===== config.mk =====
export PLATFORM = asap7
export DESIGN_NAME = write_back
export DESIGN_NICKNAME = d
export VERILOG_FILES = /design/src/rtl/write_back_pkg.sv /design/src/rtl/wb_rx_fifo.sv /design/src/rtl/write_back.sv
export SDC_FILE = /design/constraint.sdc
export NUM_CORES = 1
export LEC_CHECK = 0
export BUFFER_PORTS_ARGS = -buffer_cell BUFx4_ASAP7_75t_R
export CAP_MARGIN = 20
export CORE_MARGIN = 0.75
export CORE_UTILIZATION = 35
export CORNER = BC
export DETAILED_ROUTE_END_ITERATION = 16
export MAX_ROUTING_LAYER = M5
export SETUP_SLACK_MARGIN = 40.0
export SLEW_MARGIN = 40
export SYNTH_ARGS = -nofsm -noshare
export SYNTH_HDL_FRONTEND = slang
export SYNTH_HIERARCHICAL = 1
export SYNTH_MINIMUM_KEEP_SIZE = 0
export SYNTH_SLANG_ARGS = --single-unit

===== constraint.sdc =====
# times in ps, capacitances in fF
create_clock -name CLK -period 520 [get_ports CLK]
set_clock_uncertainty 20 [all_clocks]
set_input_delay 78 -clock CLK [delete_from_list [all_inputs] [get_ports CLK]]
set_output_delay 78 -clock CLK [all_outputs]
set_load 2 [all_outputs]

===== src/rtl/write_back_pkg.sv =====
// write_back_pkg: shared encodings and widths for the write-back stage
package write_back_pkg;

    typedef enum logic [1:0] {
        MEM_ALU  = 2'd0,
        MEM_LOAD = 2'd1,
        MEM_PC1  = 2'd2,
        MEM_REG  = 2'd3
    } memtoreg_e;

    typedef enum logic [1:0] {
        BR_NONE = 2'd0,
        BR_COND = 2'd1,
        BR_JUMP = 2'd2,
        BR_JREG = 2'd3
    } branch_e;

    localparam int WB_XLEN     = 32;
    localparam int WB_REG_AW   = 5;
    localparam int WB_JUMP_W   = 26;
    localparam int UART_BYTE_W = 8;

endpackage


===== src/rtl/wb_rx_fifo.sv =====
// wb_rx_fifo: synchronous FIFO for received UART bytes with a sticky overflow flag
module wb_rx_fifo #(
    parameter int AW = 4,
    parameter int DW = 8
) (
    input  logic          clk,
    input  logic          rst_n,
    input  logic          push,
    input  logic          pop,
    input  logic [DW-1:0] din,
    output logic [DW-1:0] dout,
    output logic          empty,
    output logic          full,
    output logic          overflow
);

    logic [AW:0]   wr_ptr, rd_ptr;
    logic [DW-1:0] mem [2**AW];
    logic          do_push, do_pop;

    // Pointers carry one extra wrap bit so full and empty are distinguishable.
    assign empty   = wr_ptr == rd_ptr;
    assign full    = (wr_ptr[AW] != rd_ptr[AW]) && (wr_ptr[AW-1:0] == rd_ptr[AW-1:0]);
    assign do_pop  = pop & ~empty;
    assign do_push = push & (~full | do_pop);
    assign dout    = mem[rd_ptr[AW-1:0]];

    // Pointer and overflow state; a push into a full FIFO without a pop is dropped.
    always_ff @(posedge clk or negedge rst_n) begin
        if (!rst_n) begin
            wr_ptr   <= '0;
            rd_ptr   <= '0;
            overflow <= 1'b0;
        end else begin
            if (do_push) wr_ptr <= wr_ptr + 1'b1;
            if (do_pop) rd_ptr <= rd_ptr + 1'b1;
            if (push & ~do_push) overflow <= 1'b1;
        end
    end

    // Storage needs no reset; only slots between the pointers are ever read.
    always_ff @(posedge clk) begin
        if (do_push) mem[wr_ptr[AW-1:0]] <= din;
    end

endmodule


===== src/rtl/write_back.sv =====
// write_back: final pipeline stage - value select, register-file write port,
// branch resolution and UART rx FIFO. Optional macro WRITE_BACK_RX_BYPASS_EN lets
// a byte arriving at an empty FIFO feed a waiting UART read in the same cycle.
module write_back
    import write_back_pkg::*;
#(
    parameter int INST_MEM_WIDTH = 5,
    parameter int RX_FIFO_AW     = 4
) (
    input  logic                      CLK,
    input  logic                      reset,
    input  logic                      distinct,
    input  logic                      AorF,
    input  logic                      RegWrite,
    input  logic [1:0]                MemtoReg,
    input  logic [1:0]                Branch,
    input  logic                      UARTtoReg,
    input  logic [WB_XLEN-1:0]        read_data,
    input  logic [WB_XLEN-1:0]        register_data,
    input  logic [WB_XLEN-1:0]        alu_result,
    input  logic [WB_REG_AW-1:0]      rdist,
    input  logic [WB_JUMP_W-1:0]      inst_index,
    input  logic [INST_MEM_WIDTH-1:0] pc,
    input  logic [INST_MEM_WIDTH-1:0] pc1,
    input  logic [INST_MEM_WIDTH-1:0] pc2,
    input  logic                      uart_rx_valid,
    input  logic [UART_BYTE_W-1:0]    uart_rx_data,
    output logic                      stall,
    output logic                      gpr_we,
    output logic                      fpr_we,
    output logic [WB_REG_AW-1:0]      wb_addr,
    output logic [WB_XLEN-1:0]        wb_data,
    output logic                      branch_taken,
    output logic [INST_MEM_WIDTH-1:0] branch_target,
    output logic                      rx_overflow
);

    logic                      fifo_empty, fifo_full;
    logic [UART_BYTE_W-1:0]    fifo_dout, rx_byte;
    logic                      bypass, accept, pop, push;
    logic [WB_XLEN-1:0]        wb_value;
    logic                      taken;
    logic [INST_MEM_WIDTH-1:0] target;
    memtoreg_e                 mem_sel;
    branch_e                   br_sel;
    logic                      unused;

    assign unused  = ^{pc, inst_index[WB_JUMP_W-1:INST_MEM_WIDTH], fifo_full};
    assign mem_sel = memtoreg_e'(MemtoReg);
    assign br_sel  = branch_e'(Branch);

`ifdef WRITE_BACK_RX_BYPASS_EN
    assign bypass = distinct & UARTtoReg & fifo_empty & uart_rx_valid;
`else
    assign bypass = 1'b0;
`endif

    // Stall is gated by reset so it drops the moment reset is asserted.
    assign stall   = reset & distinct & UARTtoReg & fifo_empty & ~bypass;
    assign accept  = distinct & ~stall;
    assign pop     = accept & UARTtoReg & ~bypass;
    assign push    = uart_rx_valid & ~bypass;
    assign rx_byte = bypass ? uart_rx_data : fifo_dout;

    wb_rx_fifo #(
        .AW(RX_FIFO_AW),
        .DW(UART_BYTE_W)
    ) u_rx_fifo (
        .clk     (CLK),
        .rst_n   (reset),
        .push    (push),
        .pop     (pop),
        .din     (uart_rx_data),
        .dout    (fifo_dout),
        .empty   (fifo_empty),
        .full    (fifo_full),
        .overflow(rx_overflow)
    );

    // Write-back value: UART byte overrides the MemtoReg selection.
    always_comb begin
        wb_value = alu_result;
        case (mem_sel)
            MEM_ALU:  wb_value = alu_result;
            MEM_LOAD: wb_value = read_data;
            MEM_PC1:  wb_value = {{(WB_XLEN-INST_MEM_WIDTH){1'b0}}, pc1};
            MEM_REG:  wb_value = register_data;
        endcase
        if (UARTtoReg) wb_value = {{(WB_XLEN-UART_BYTE_W){1'b0}}, rx_byte};
    end

    // Branch resolution; an untaken conditional branch reports target 0.
    always_comb begin
        taken  = 1'b0;
        target = '0;
        case (br_sel)
            BR_NONE: ;
            BR_COND: begin
                taken  = alu_result[0];
                target = alu_result[0] ? pc2 : '0;
            end
            BR_JUMP: begin
                taken  = 1'b1;
                target = inst_index[INST_MEM_WIDTH-1:0];
            end
            BR_JREG: begin
                taken  = 1'b1;
                target = register_data[INST_MEM_WIDTH-1:0];
            end
        endcase
    end

    // Output registers: valid for exactly one cycle after an accepted instruction.
    always_ff @(posedge CLK or negedge reset) begin
        if (!reset) begin
            gpr_we        <= 1'b0;
            fpr_we        <= 1'b0;
            wb_addr       <= '0;
            wb_data       <= '0;
            branch_taken  <= 1'b0;
            branch_target <= '0;
        end else begin
            gpr_we        <= accept & RegWrite & ~AorF & (|rdist);
            fpr_we        <= accept & RegWrite & AorF;
            wb_addr       <= accept ? rdist : '0;
            wb_data       <= accept ? wb_value : '0;
            branch_taken  <= accept & taken;
            branch_target <= accept ? target : '0;
        end
    end

endmodule


==> results by group, run 1 <==
Layout
  • Number of diodes: 0
  • P&R area growth vs syn: 16.63%
  • Nets: 1380
  • Fraction of layout instances using a drive strength above 1: 41.75%
  • Finished Layout Cells: 1377
  • Design area: 162.7 um^2

STA
  • Slew headroom: 41.30%
  • Hold WS: 7.465 ps
  • Fin crit share: 74.41%
  • Tmin final: 387.0 ps
  • Final setup violation count: 0
  • Achievable frequency: 2.584 GHz
  • Total Neg Setup Slack: 0 ps
  • RSZ-0062 raised after global routing: no
  • Fin. Hold Viols: 0
  • Final Max Slew Viols: 0
  • Slew @ Worst Pin: 187.8 ps

Placed design
  • Dpl cells: 1346
  • Dpl cell area: 155.5 um^2
  • IO buf count: 181
  • DP HPWL: 2104 um
  • Routability Congestion: 0.5905

Floorplan
  • Initial core utilization: 35.51%
  • # rows: 73
  • Die X: 21.46 um
  • Die H: 21.46 um
  • Top Ports: 208
  • CORE AREA: 392.7 um^2
  • Die area: 460.6 um^2

CTS
  • Worst skew pair latency: 65 ps
  • Post-CTS Hold Buffers: 0
  • Clk buf depth: 2
  • CTS tree: done
  • CTS buffer count: 17
  • Post-CTS Repair Setup Buffers: 0
  • CTS root buf: BUFx4
  • Post-cts sizing count: 0
  • H-Tree Depth: 4
  • Clock sinks: 184
  • Clock slew seen by the registers of the worst setup and hold paths: 14 ps

Logic synthesis
  • Sequential share of the synthesized area: 41.99%
  • Top cells by area, synth: DFFHQNx1 27%, DFFASRHQNx1 15%, NAND2x1 14%
  • Top cells by count, synth: 220 x NAND2x1, 154 x OA21x2, 128 x DFFHQNx1, 94 x INVx1, 73 x AND2x2
  • FF+latch count, synth: 184
  • Synth Instances: 1051
  • Synth Area per Inst: 0.1327 um^2
  • Synth top area share: 26.76%
  • Synth warn: 33
  • Netlist cell types: 37
  • Post-synth top flop: DFFHQNx1
  • Post-Syn Area: 139.5 um^2
  • Most frequent cell after synthesis: NAND2x1
  • Asr flop ratio synth: 30.43%
  • Synth area leader: DFFHQNx1

Power and ir drop
  • PD cells: 16370 mW/mm^2
  • Total chip power: 0.002663 W
  • Maximum vdd drop: 4.151 mV
  • Pleak: 95.30 nW

Routing
  • DR WL/cell: 2.289 um
  • Starting DRT DRC Count: 286
  • Drt via density: 6.983
  • Residual DRC: 0
  • Final WL: 3152 um
  • Vias: 9615
  • Routed Antenna Nets: 0
  • DR pass1 iterations: 4

Global route
  • Aggregate global routing overflow: 0
  • First-pass GRT wire length: 4752 um
  • Largest net degree at the start of global routing: 77
  • GRT Overall Usage: 10.68%
  • Via count of the first global-routing pass: 8587

Setup path
  • Setup crit start kind: flop
  • Buf/Inv on CP: 1
  • WP data arrival: 417 ps
  • Setup CP Type: reg -> reg
  • Max incr delay on CP: 72 ps
  • Crit-path max FO: 18
  • Crit path required time: 550 ps
  • Critical Path Slowest Stage Cell: DFFASRHQNx1
  • Crit. End Element: flop
  • Top Family by Delay on Critical Path: simple AND/OR/NAND/NOR gates
  • Worst path cell trace: XNOR2x1 > AND5x1 > NAND2x1 > AND3x1 > INVx1 > AO21x2 > NOR3x1 > XNOR2x2

Run
  • Max Cap Viol: 0

Outcome
  • Outcome: finished clean

Min path
  • Min-Delay Path Class: in -> reg
## layout by cell type, fill, tap and decap left out, drive strengths merged, types with 3 or more instances in the layout
cell type,netlist,layout
AND2,73,73
AND3,14,14
AND5,3,3
AO21,56,56
AO22,29,29
AO221,3,3
AO32,6,6
AO33,12,12
BUF,91,206
CKINVDC,0,7
DFFASRHQN,56,56
DFFHQN,128,128
INV,96,100
NAND2,220,220
NOR2,5,5
OA21,154,154
OA211,36,36
OR3,22,22
OR4,20,20
OR5,3,3
TIEHI,2,56
XNOR2,10,10
## metal layers
layer,wire length (um),vias up,track usage [%]
M7,0,-,-
M6,0,0,-
M5,65,0,1.778
M4,330,53,2.713
M3,1334,485,14.46
M2,1421,5302,21.50
M1,-,3775,-
## report_power, final
part,internal [W],switching (W)
clock network,0.000267,0.000234
registers,0.000859,0.000174
logic,0.000630,0.000498
total,0.00176,0.000906
## kinds of logic after synthesis
kind of cell | Yosys count | share of synthesized area, %
other | 2 | 0.06273
DFF | 184 | 41.99
xor gates and xnor gates | 12 | 1.422
AOI/OAI and AO/OA | 300 | 23.02
and+or+nand+nor | 366 | 23.59
buffers and inverters | 187 | 9.922
## path summary, 6_finish.rpt
| kind | end | depth (start not counted) | startpoint | slack, ps |
|---|---|---|---|---|
| max in group asynchronous | branch_taken$_DFF_PN0_ | 2 | reset | 411 |
| min in group asynchronous | wb_data[24]$_DFF_PN0_ | 2 | reset | 29 |
| hold reg to reg | u_rx_fifo/mem[4][1]$_DFFE_PP_ | 2 | u_rx_fifo/mem[4][1]$_DFFE_PP_ | 25 |
| setup reg to reg | u_rx_fifo/wr_ptr[4]$_DFFE_PN0P_ | 8 | u_rx_fifo/wr_ptr[2]$_DFFE_PN0P_ | 133 |
| hold / removal | fpr_we$_DFF_PN0_ | 2 | RegWrite | 7 |
| setup / recovery | u_rx_fifo/wr_ptr[4]$_DFFE_PN0P_ | 8 | u_rx_fifo/wr_ptr[2]$_DFFE_PN0P_ | 133 |
## layout make-up
cell class	instances	area [um^2]
Multi-Input combinational cell	678	66.98
Clock buffer	20	4.476
Timing Repair Buffer	186	18.97
Inverter	96	4.243
Tie cell	56	2.449
Sequential cell	184	58.55
Fill cell	1944	230.1
Tap cell	146	4.257
Clock inverter	11	2.726
## flip-flops by register name, indices dropped and copies added, names as in the netlist
name and flops:
fpr_we 1, branch_target 5, branch_taken 1, u_rx_fifo/wr_ptr 5
u_rx_fifo/overflow 1, wb_data 32, wb_addr 5, u_rx_fifo/rd_ptr 5
u_rx_fifo/mem 128, gpr_we 1
## through the flow
stage | util, % | setup WS (ps)
final | 41.42 | 133.1
after CTS | 41.42 | 136.6
after global placement | 39.58 | 142.3
after detailed placement | 39.58 | 140.4
after global routing | 41.42 | 119.0
after floorplan | - | 213.3
No activity file was read; power rests on OpenSTA's default activity.
==> inputs of run 2 (changes only) <==
==> constraint.sdc (replaced) <==
# times in ps, capacitances in fF
create_clock -name CLK -period 345 [get_ports CLK]
set_clock_uncertainty 20 [all_clocks]
set_input_delay 51.75 -clock CLK [delete_from_list [all_inputs] [get_ports CLK]]
set_output_delay 51.75 -clock CLK [all_outputs]
set_load 2 [all_outputs]
==> results by group, run 2 (synthesized netlist as in run 1, its figures left out) <==
Layout
  • Nets: 1465 (was 1380)
  • Commonest non-fill, non-tap cell in the layout: NAND2x1 (unchanged)
  • Number of diodes: 0 (unchanged)
  • Design area: 169.5 um^2 (was 162.7 um^2)
  • Finished Layout Cells: 1463 (was 1377)
  • P&R area growth vs syn: 21.52% (was 16.63%)
  • Fraction of layout instances using a drive strength above 1: 46.24% (was 41.75%)
  • Layout fillers: 1932 (was 1944)
  • Max reg flops: 128 (unchanged)
  • Most frequent cells in the layout: 220 x NAND2x1, 182 x BUFx4, 154 x OA21x2 (unchanged)

CTS
  • Clock sinks: 184 (unchanged)
  • Worst skew pair latency: 66 ps (was 65 ps)
  • Clk buf depth: 2 (unchanged)
  • Clock slew seen by the registers of the worst setup and hold paths: 14 ps (about the same)
  • CTS tree: done (unchanged)
  • CTS root buf: BUFx4 (unchanged)
  • CTS buffer count: 17 (unchanged)
  • H-Tree Depth: 4 (unchanged)

Outcome
  • Outcome: finished clean (unchanged)

STA
  • RSZ-0062 raised after global routing: yes (was no)
  • Total Neg Setup Slack: 0 ps (unchanged)
  • Achievable frequency: 3.375 GHz (was 2.584 GHz)
  • Fin crit share: 85.88% (was 74.41%)
  • Final setup violation count: 0 (unchanged)
  • Slew headroom: 51.74% (was 41.30%)
  • Slew @ Worst Pin: 154.4 ps (was 187.8 ps)
  • Final Max Slew Viols: 0 (unchanged)
  • Hold WS: 3.303 ps (was 7.465 ps)
  • Tmin final: 296.3 ps (was 387.0 ps)
  • Fin. Hold Viols: 0 (unchanged)

Setup path
  • Buf/Inv on CP: 3 (was 1)
  • Crit. End Element: flop (unchanged)
  • Worst path cell trace: BUFx12 > INVx4 > BUFx10 > NAND2x1 > AO33x2 > OR3x1 > AO21x1 > AO22x2 (was XNOR2x1 > AND5x1 > NAND2x1 > AND3x1 > INVx1 > AO21x2 > NOR3x1 > XNOR2x2)
  • Setup CP Type: reg -> reg (unchanged)
  • Top Family by Delay on Critical Path: compound AO/OA/AOI/OAI gates (was simple AND/OR/NAND/NOR gates)
  • WP data arrival: 337 ps (was 417 ps)
  • Critical Path Slowest Stage Cell: DFFASRHQNx1 (unchanged)
  • Crit path required time: 385 ps (was 550 ps)
  • Setup crit start kind: flop (unchanged)
  • Crit-path max FO: 76 (was 18)
  • Max incr delay on CP: 50 ps (was 72 ps)

Routing
  • DR WL/cell: 2.189 um (was 2.289 um)
  • M4 routed wirelength: 316 um (was 330 um)
  • Routed Antenna Nets: 0 (unchanged)
  • Starting DRT DRC Count: 211 (was 286)
  • Residual DRC: 0 (unchanged)
  • Final WL: 3202 um (was 3152 um)
  • Vias: 10014 (was 9615)
  • Wl on M2: 1397 um (was 1421 um)
  • WL M3: 1438 um (was 1334 um)
  • Drt via density: 6.845 (was 6.983)
  • DR pass1 iterations: 4 (unchanged)

Power and ir drop
  • PD cells: 24190 mW/mm^2 (was 16370 mW/mm^2)
  • Pleak: 101.3 nW (was 95.30 nW)
  • Maximum vdd drop: 6.283 mV (was 4.151 mV)

Placed design
  • Routability Congestion: 0.6123 (was 0.5905)
  • Dpl cells: 1363 (was 1346)
  • Dpl cell area: 157.1 um^2 (was 155.5 um^2)
  • DP HPWL: 2125 um (was 2104 um)
  • IO buf count: 181 (unchanged)

Run
  • Max Cap Viol: 0 (unchanged)

Min path
  • Min-Delay Path Class: in -> async (was in -> reg)

Global route
  • First-pass GRT wire length: 4914 um (was 4752 um)
  • Largest net degree at the start of global routing: 77 (unchanged)
  • Aggregate global routing overflow: 0 (unchanged)
  • Via count of the first global-routing pass: 9130 (was 8587)
  • GRT Overall Usage: 10.94% (was 10.68%)

Floorplan
  • Die X: 21.46 um (unchanged)
  • Die H: 21.46 um (unchanged)
  • CORE AREA: 392.7 um^2 (unchanged)
  • Top Ports: 208 (unchanged)
  • # rows: 73 (unchanged)
  • Initial core utilization: 35.51% (unchanged)
  • Die area: 460.6 um^2 (unchanged)
## run 2: cell count changes in the layout (fill, tap and decap cells not counted), sizes merged
cell / delta
BUF: +88
INV: +1
CKINVDC: -3
## run 2: layer usage
layer  GRT usage, %  share of wire [%]  vias to the layer above
M1                -                  -                     3945
M2            21.00                 44                     5532
M3            16.00                 45                      485
M4            2.687                9.9                       52
M5            1.417                1.6                        0
M6                -                  0                        0
M7                -                  0                        -
## run 2: worst paths after layout
check                                                     start                            end  slack, ps  cells after the start
min in group CLK                                           AorF               fpr_we$_DFF_PN0_          6                      4
worst max-delay path            u_rx_fifo/rd_ptr[0]$_DFFE_PN0P_           wb_data[1]$_DFF_PN0_         49                      8
worst min register to register    u_rx_fifo/mem[4][1]$_DFFE_PP_  u_rx_fifo/mem[4][1]$_DFFE_PP_         25                      2
worst min-delay path                                      reset          wb_data[29]$_DFF_PN0_          3                      2
worst max register to register  u_rx_fifo/rd_ptr[0]$_DFFE_PN0P_           wb_data[1]$_DFF_PN0_         49                      8
max in group asynchronous                                 reset           wb_addr[0]$_DFF_PN0_        259                      2
## run 2: repair_timing
action	CTS	global route
endpoints found under the hold margin	158	4
setup buffers	2	0
pin swaps	1	0
hold buffers	62	4
setup endpoints to repair	47	70
resized for setup	7	8
## run 2: layout make-up
cell class | count | area, um^2 | share of cell area, %
sequential | 184 | 58.55 | 34.55
clock buffer | 23 | 4.943 | 2.917
tie | 56 | 2.449 | 1.445
timing repair buffer | 271 | 25.70 | 15.17
multi-input combinational | 678 | 67.37 | 39.76
clock inverter | 9 | 1.881 | 1.110
tap | 146 | 4.257 | 2.512
inverter | 96 | 4.301 | 2.538
## run 2: worst reg2reg max path, delay by kind of cell (launching register included)
kind / cells / stage delay, ps
AOI/OAI and AO/OA: 3 / 72
buffers and inverters: 3 / 99
DFF: 1 / 50
and+or+nand+nor: 2 / 51
## run 2: metrics by stage
step / utilization (%) / setup WS, ps / total power [W]
after floorplan: - / 46.94 / 0.003113
final: 43.15 / 48.72 / 0.004100
after global placement: 39.99 / 17.60 / 0.003299
after global routing: 43.15 / 39.10 / 0.004234
after detailed placement: 39.99 / 15.70 / 0.003301
after CTS: 42.98 / 40.51 / 0.004094
## run 2: power by group
group	switching [W]	internal (W)
registers	0.000235	0.00130
logic	0.000799	0.000996
clock network	0.000345	0.000429
==> inputs of run 3 (changes only) <==
--- a/config.mk
+++ b/config.mk
@@ -7,11 +7,14 @@
 export LEC_CHECK = 0
 export BUFFER_PORTS_ARGS = -buffer_cell BUFx4_ASAP7_75t_R
 export CAP_MARGIN = 20
+export CELL_PAD_IN_SITES_DETAIL_PLACEMENT = 0
+export CELL_PAD_IN_SITES_GLOBAL_PLACEMENT = 1
 export CORE_MARGIN = 0.75
 export CORE_UTILIZATION = 35
 export CORNER = BC
 export DETAILED_ROUTE_END_ITERATION = 16
 export MAX_ROUTING_LAYER = M5
+export PLACE_DENSITY_LB_ADDON = 0.1
 export SETUP_SLACK_MARGIN = 40.0
 export SLEW_MARGIN = 40
 export SYNTH_ARGS = -nofsm -noshare
==> constraint.sdc (replaced) <==
# times in ps, capacitances in fF
create_clock -name CLK -period 345 [get_ports CLK]
set_clock_uncertainty 20 [all_clocks]
set_input_delay 69 -clock CLK [delete_from_list [all_inputs] [get_ports CLK]]
set_output_delay 69 -clock CLK [all_outputs]
set_load 2 [all_outputs]
==> results by group, run 3 (synthesized netlist as in run 1, its figures left out) <==
Setup path
  • Critical Path Slowest Stage Cell: DFFASRHQNx1 (unchanged)
  • Setup crit start kind: flop (unchanged)
  • Crit. End Element: flop (unchanged)
  • Buf/Inv on CP: 3 (unchanged)
  • Worst path cell trace: BUFx12 > INVx3 > BUFx10 > NAND2x1 > AO33x2 > OR3x1 > AO21x1 > OA211x2 (was BUFx12 > INVx4 > BUFx10 > NAND2x1 > AO33x2 > OR3x1 > AO21x1 > AO22x2)
  • Crit path required time: 383 ps (was 385 ps)
  • Max incr delay on CP: 50 ps (about the same)
  • Crit-path max FO: 76 (unchanged)
  • WP data arrival: 345 ps (was 337 ps)
  • Setup CP Type: reg -> reg (unchanged)
  • Top Family by Delay on Critical Path: buffers and inverters (was compound AO/OA/AOI/OAI gates)

STA
  • Total Neg Setup Slack: 0 ps (unchanged)
  • Final Max Slew Viols: 0 (unchanged)
  • Final setup violation count: 0 (unchanged)
  • RSZ-0062 raised after global routing: yes (unchanged)
  • Setup slack after layout: 38.17 ps (was 48.72 ps)
  • Achievable frequency: 3.259 GHz (was 3.375 GHz)
  • Tmin final: 306.8 ps (was 296.3 ps)
  • Slew @ Worst Pin: 184.8 ps (was 154.4 ps)
  • Slew headroom: 42.25% (was 51.74%)
  • Fin crit share: 88.94% (was 85.88%)
  • Fin. Hold Viols: 0 (unchanged)

CTS
  • Clock sinks: 184 (unchanged)
  • CTS tree: done (unchanged)
  • Clk buf depth: 2 (unchanged)
  • Clock slew seen by the registers of the worst setup and hold paths: 14 ps (about the same)
  • Worst skew pair latency: 66 ps (about the same)
  • CTS buffer count: 17 (unchanged)
  • H-Tree Depth: 4 (unchanged)
  • CTS root buf: BUFx4 (unchanged)

Layout
  • Finished Layout Cells: 1417 (was 1463)
  • Fraction of layout instances using a drive strength above 1: 43.82% (was 46.24%)
  • P&R area growth vs syn: 18.34% (was 21.52%)
  • Nets: 1419 (was 1465)
  • Most frequent cells in the layout: 220 x NAND2x1, 181 x BUFx4, 154 x OA21x2 (was 220 x NAND2x1, 182 x BUFx4, 154 x OA21x2)
  • Number of diodes: 0 (unchanged)
  • Max reg flops: 128 (unchanged)
  • Commonest non-fill, non-tap cell in the layout: NAND2x1 (unchanged)

Routing
  • Residual DRC: 0 (unchanged)
  • DR pass1 iterations: 3 (was 4)
  • Routed Antenna Nets: 0 (unchanged)
  • Starting DRT DRC Count: 167 (was 211)
  • Drt via density: 6.860 (was 6.845)
  • Vias: 9720 (was 10014)
  • Final WL: 3237 um (was 3202 um)
  • DR WL/cell: 2.284 um (was 2.189 um)

Global route
  • M2 usage: 21.95% (was 21.00%)
  • Aggregate global routing overflow: 0 (unchanged)
  • Via count of the first global-routing pass: 8631 (was 9130)
  • GRT Overall Usage: 11.04% (was 10.94%)
  • Most Crowded Layer GR: M2 (unchanged)
  • GR Util M3: 15.27% (was 16.00%)
  • GR Util M4: 2.594% (was 2.687%)
  • Largest net degree at the start of global routing: 77 (unchanged)
  • First-pass GRT wire length: 4875 um (was 4914 um)

Floorplan
  • CORE AREA: 392.7 um^2 (unchanged)
  • Initial core utilization: 35.51% (unchanged)
  • Die H: 21.46 um (unchanged)
  • # rows: 73 (unchanged)
  • Top Ports: 208 (unchanged)
  • Die X: 21.46 um (unchanged)
  • Die area: 460.6 um^2 (unchanged)

Run
  • Max Cap Viol: 0 (unchanged)

Power and ir drop
  • Switching Share: 34.25% (was 33.64%)
  • Sequential Power Share: 37.8% (was 37.3%)
  • Maximum vdd drop: 5.826 mV (was 6.283 mV)
  • Clock share of power: 17.3% (was 18.9%)
  • PD cells: 24480 mW/mm^2 (was 24190 mW/mm^2)
  • P_int: 0.002656 W (was 0.002720 W)
  • Combinational group share of total power: 44.9% (was 43.8%)
  • Pleak: 98.70 nW (was 101.3 nW)
  • P_sw: 0.001384 W (was 0.001379 W)

Min path
  • Min-Delay Path Class: in -> reg (was in -> async)

Placed design
  • Pre-CTS WS: 37.66 ps (was 15.70 ps)
  • IO buf count: 181 (unchanged)
  • Dpl cells: 1367 (was 1363)
  • DP HPWL: 2184 um (was 2125 um)
  • Routability Congestion: 0.5834 (was 0.6123)

Outcome
  • Outcome: finished clean (unchanged)
[run 3: cell type report]
class	count	area, um^2
Clock inverter	13	1.750
Sequential cell	184	58.55
Multi-Input combinational cell	678	67.29
Tie cell	56	2.449
Clock buffer	19	3.922
Tap cell	146	4.257
Fill cell	2115	227.7
Inverter	96	4.272
Timing Repair Buffer	225	22.54
[run 3: worst paths after layout]
kind,start,endpoint,slack [ps],depth (start not counted)
worst min register to register,u_rx_fifo/mem[2][4]$_DFFE_PP_,u_rx_fifo/mem[2][4]$_DFFE_PP_,25,2
worst min-delay path,RegWrite,fpr_we$_DFF_PN0_,10,3
worst max-delay path,u_rx_fifo/rd_ptr[0]$_DFFE_PN0P_,wb_data[7]$_DFF_PN0_,38,8
worst max register to register,u_rx_fifo/rd_ptr[0]$_DFFE_PN0P_,wb_data[7]$_DFF_PN0_,38,8
min in group asynchronous,reset,wb_data[1]$_DFF_PN0_,11,2
max in group asynchronous,reset,u_rx_fifo/wr_ptr[0]$_DFFE_PN0P_,235,2
[run 3: per-layer routing]
layer,wire [um],vias up
M7,0,-
M6,0,0
M5,79,0
M4,273,82
M3,1400,396
M2,1483,5389
M1,-,3853
[run 3: per-stage QoR]
| step | area, um^2 | hold WS (ps) | total power, W | util [%] |
|---|---|---|---|---|
| after floorplan | 141.8 | 23.75 | 0.003113 | - |
| after global placement | 157.4 | 24.93 | 0.003312 | 40.07 |
| final | 165.0 | 10.35 | 0.004040 | 42.02 |
| after CTS | 164.4 | 7.416 | 0.004041 | 41.85 |
| after detailed placement | 157.4 | 24.76 | 0.003315 | 40.07 |
| after global routing | 165.0 | 6.114 | 0.004185 | 42.02 |
[run 3: repair_timing]
action / 4_1_cts / 5_1_grt
pin swaps: 4 / 4
gates resized for setup: 3 / 7
hold buffers: 8 / 0
setup buffers: 5 / 5
endpoints found under the setup margin: 2 / 8
endpoints found under the hold margin: 7 / 0
[run 3: power groups by stage]
stage                     sequential (W)  combinational (W)  clock, W
final                            0.00153            0.00181  0.000699
after global routing             0.00155            0.00190  0.000737
after CTS                        0.00153            0.00180  0.000711
after detailed placement         0.00156            0.00176         0
after global placement           0.00156            0.00175         0
after floorplan                  0.00153            0.00158         0
[run 3: tightest hold or removal path: stages]
cell and delay (ps):
BUFx2 10, BUFx4 17, AND3x1 11
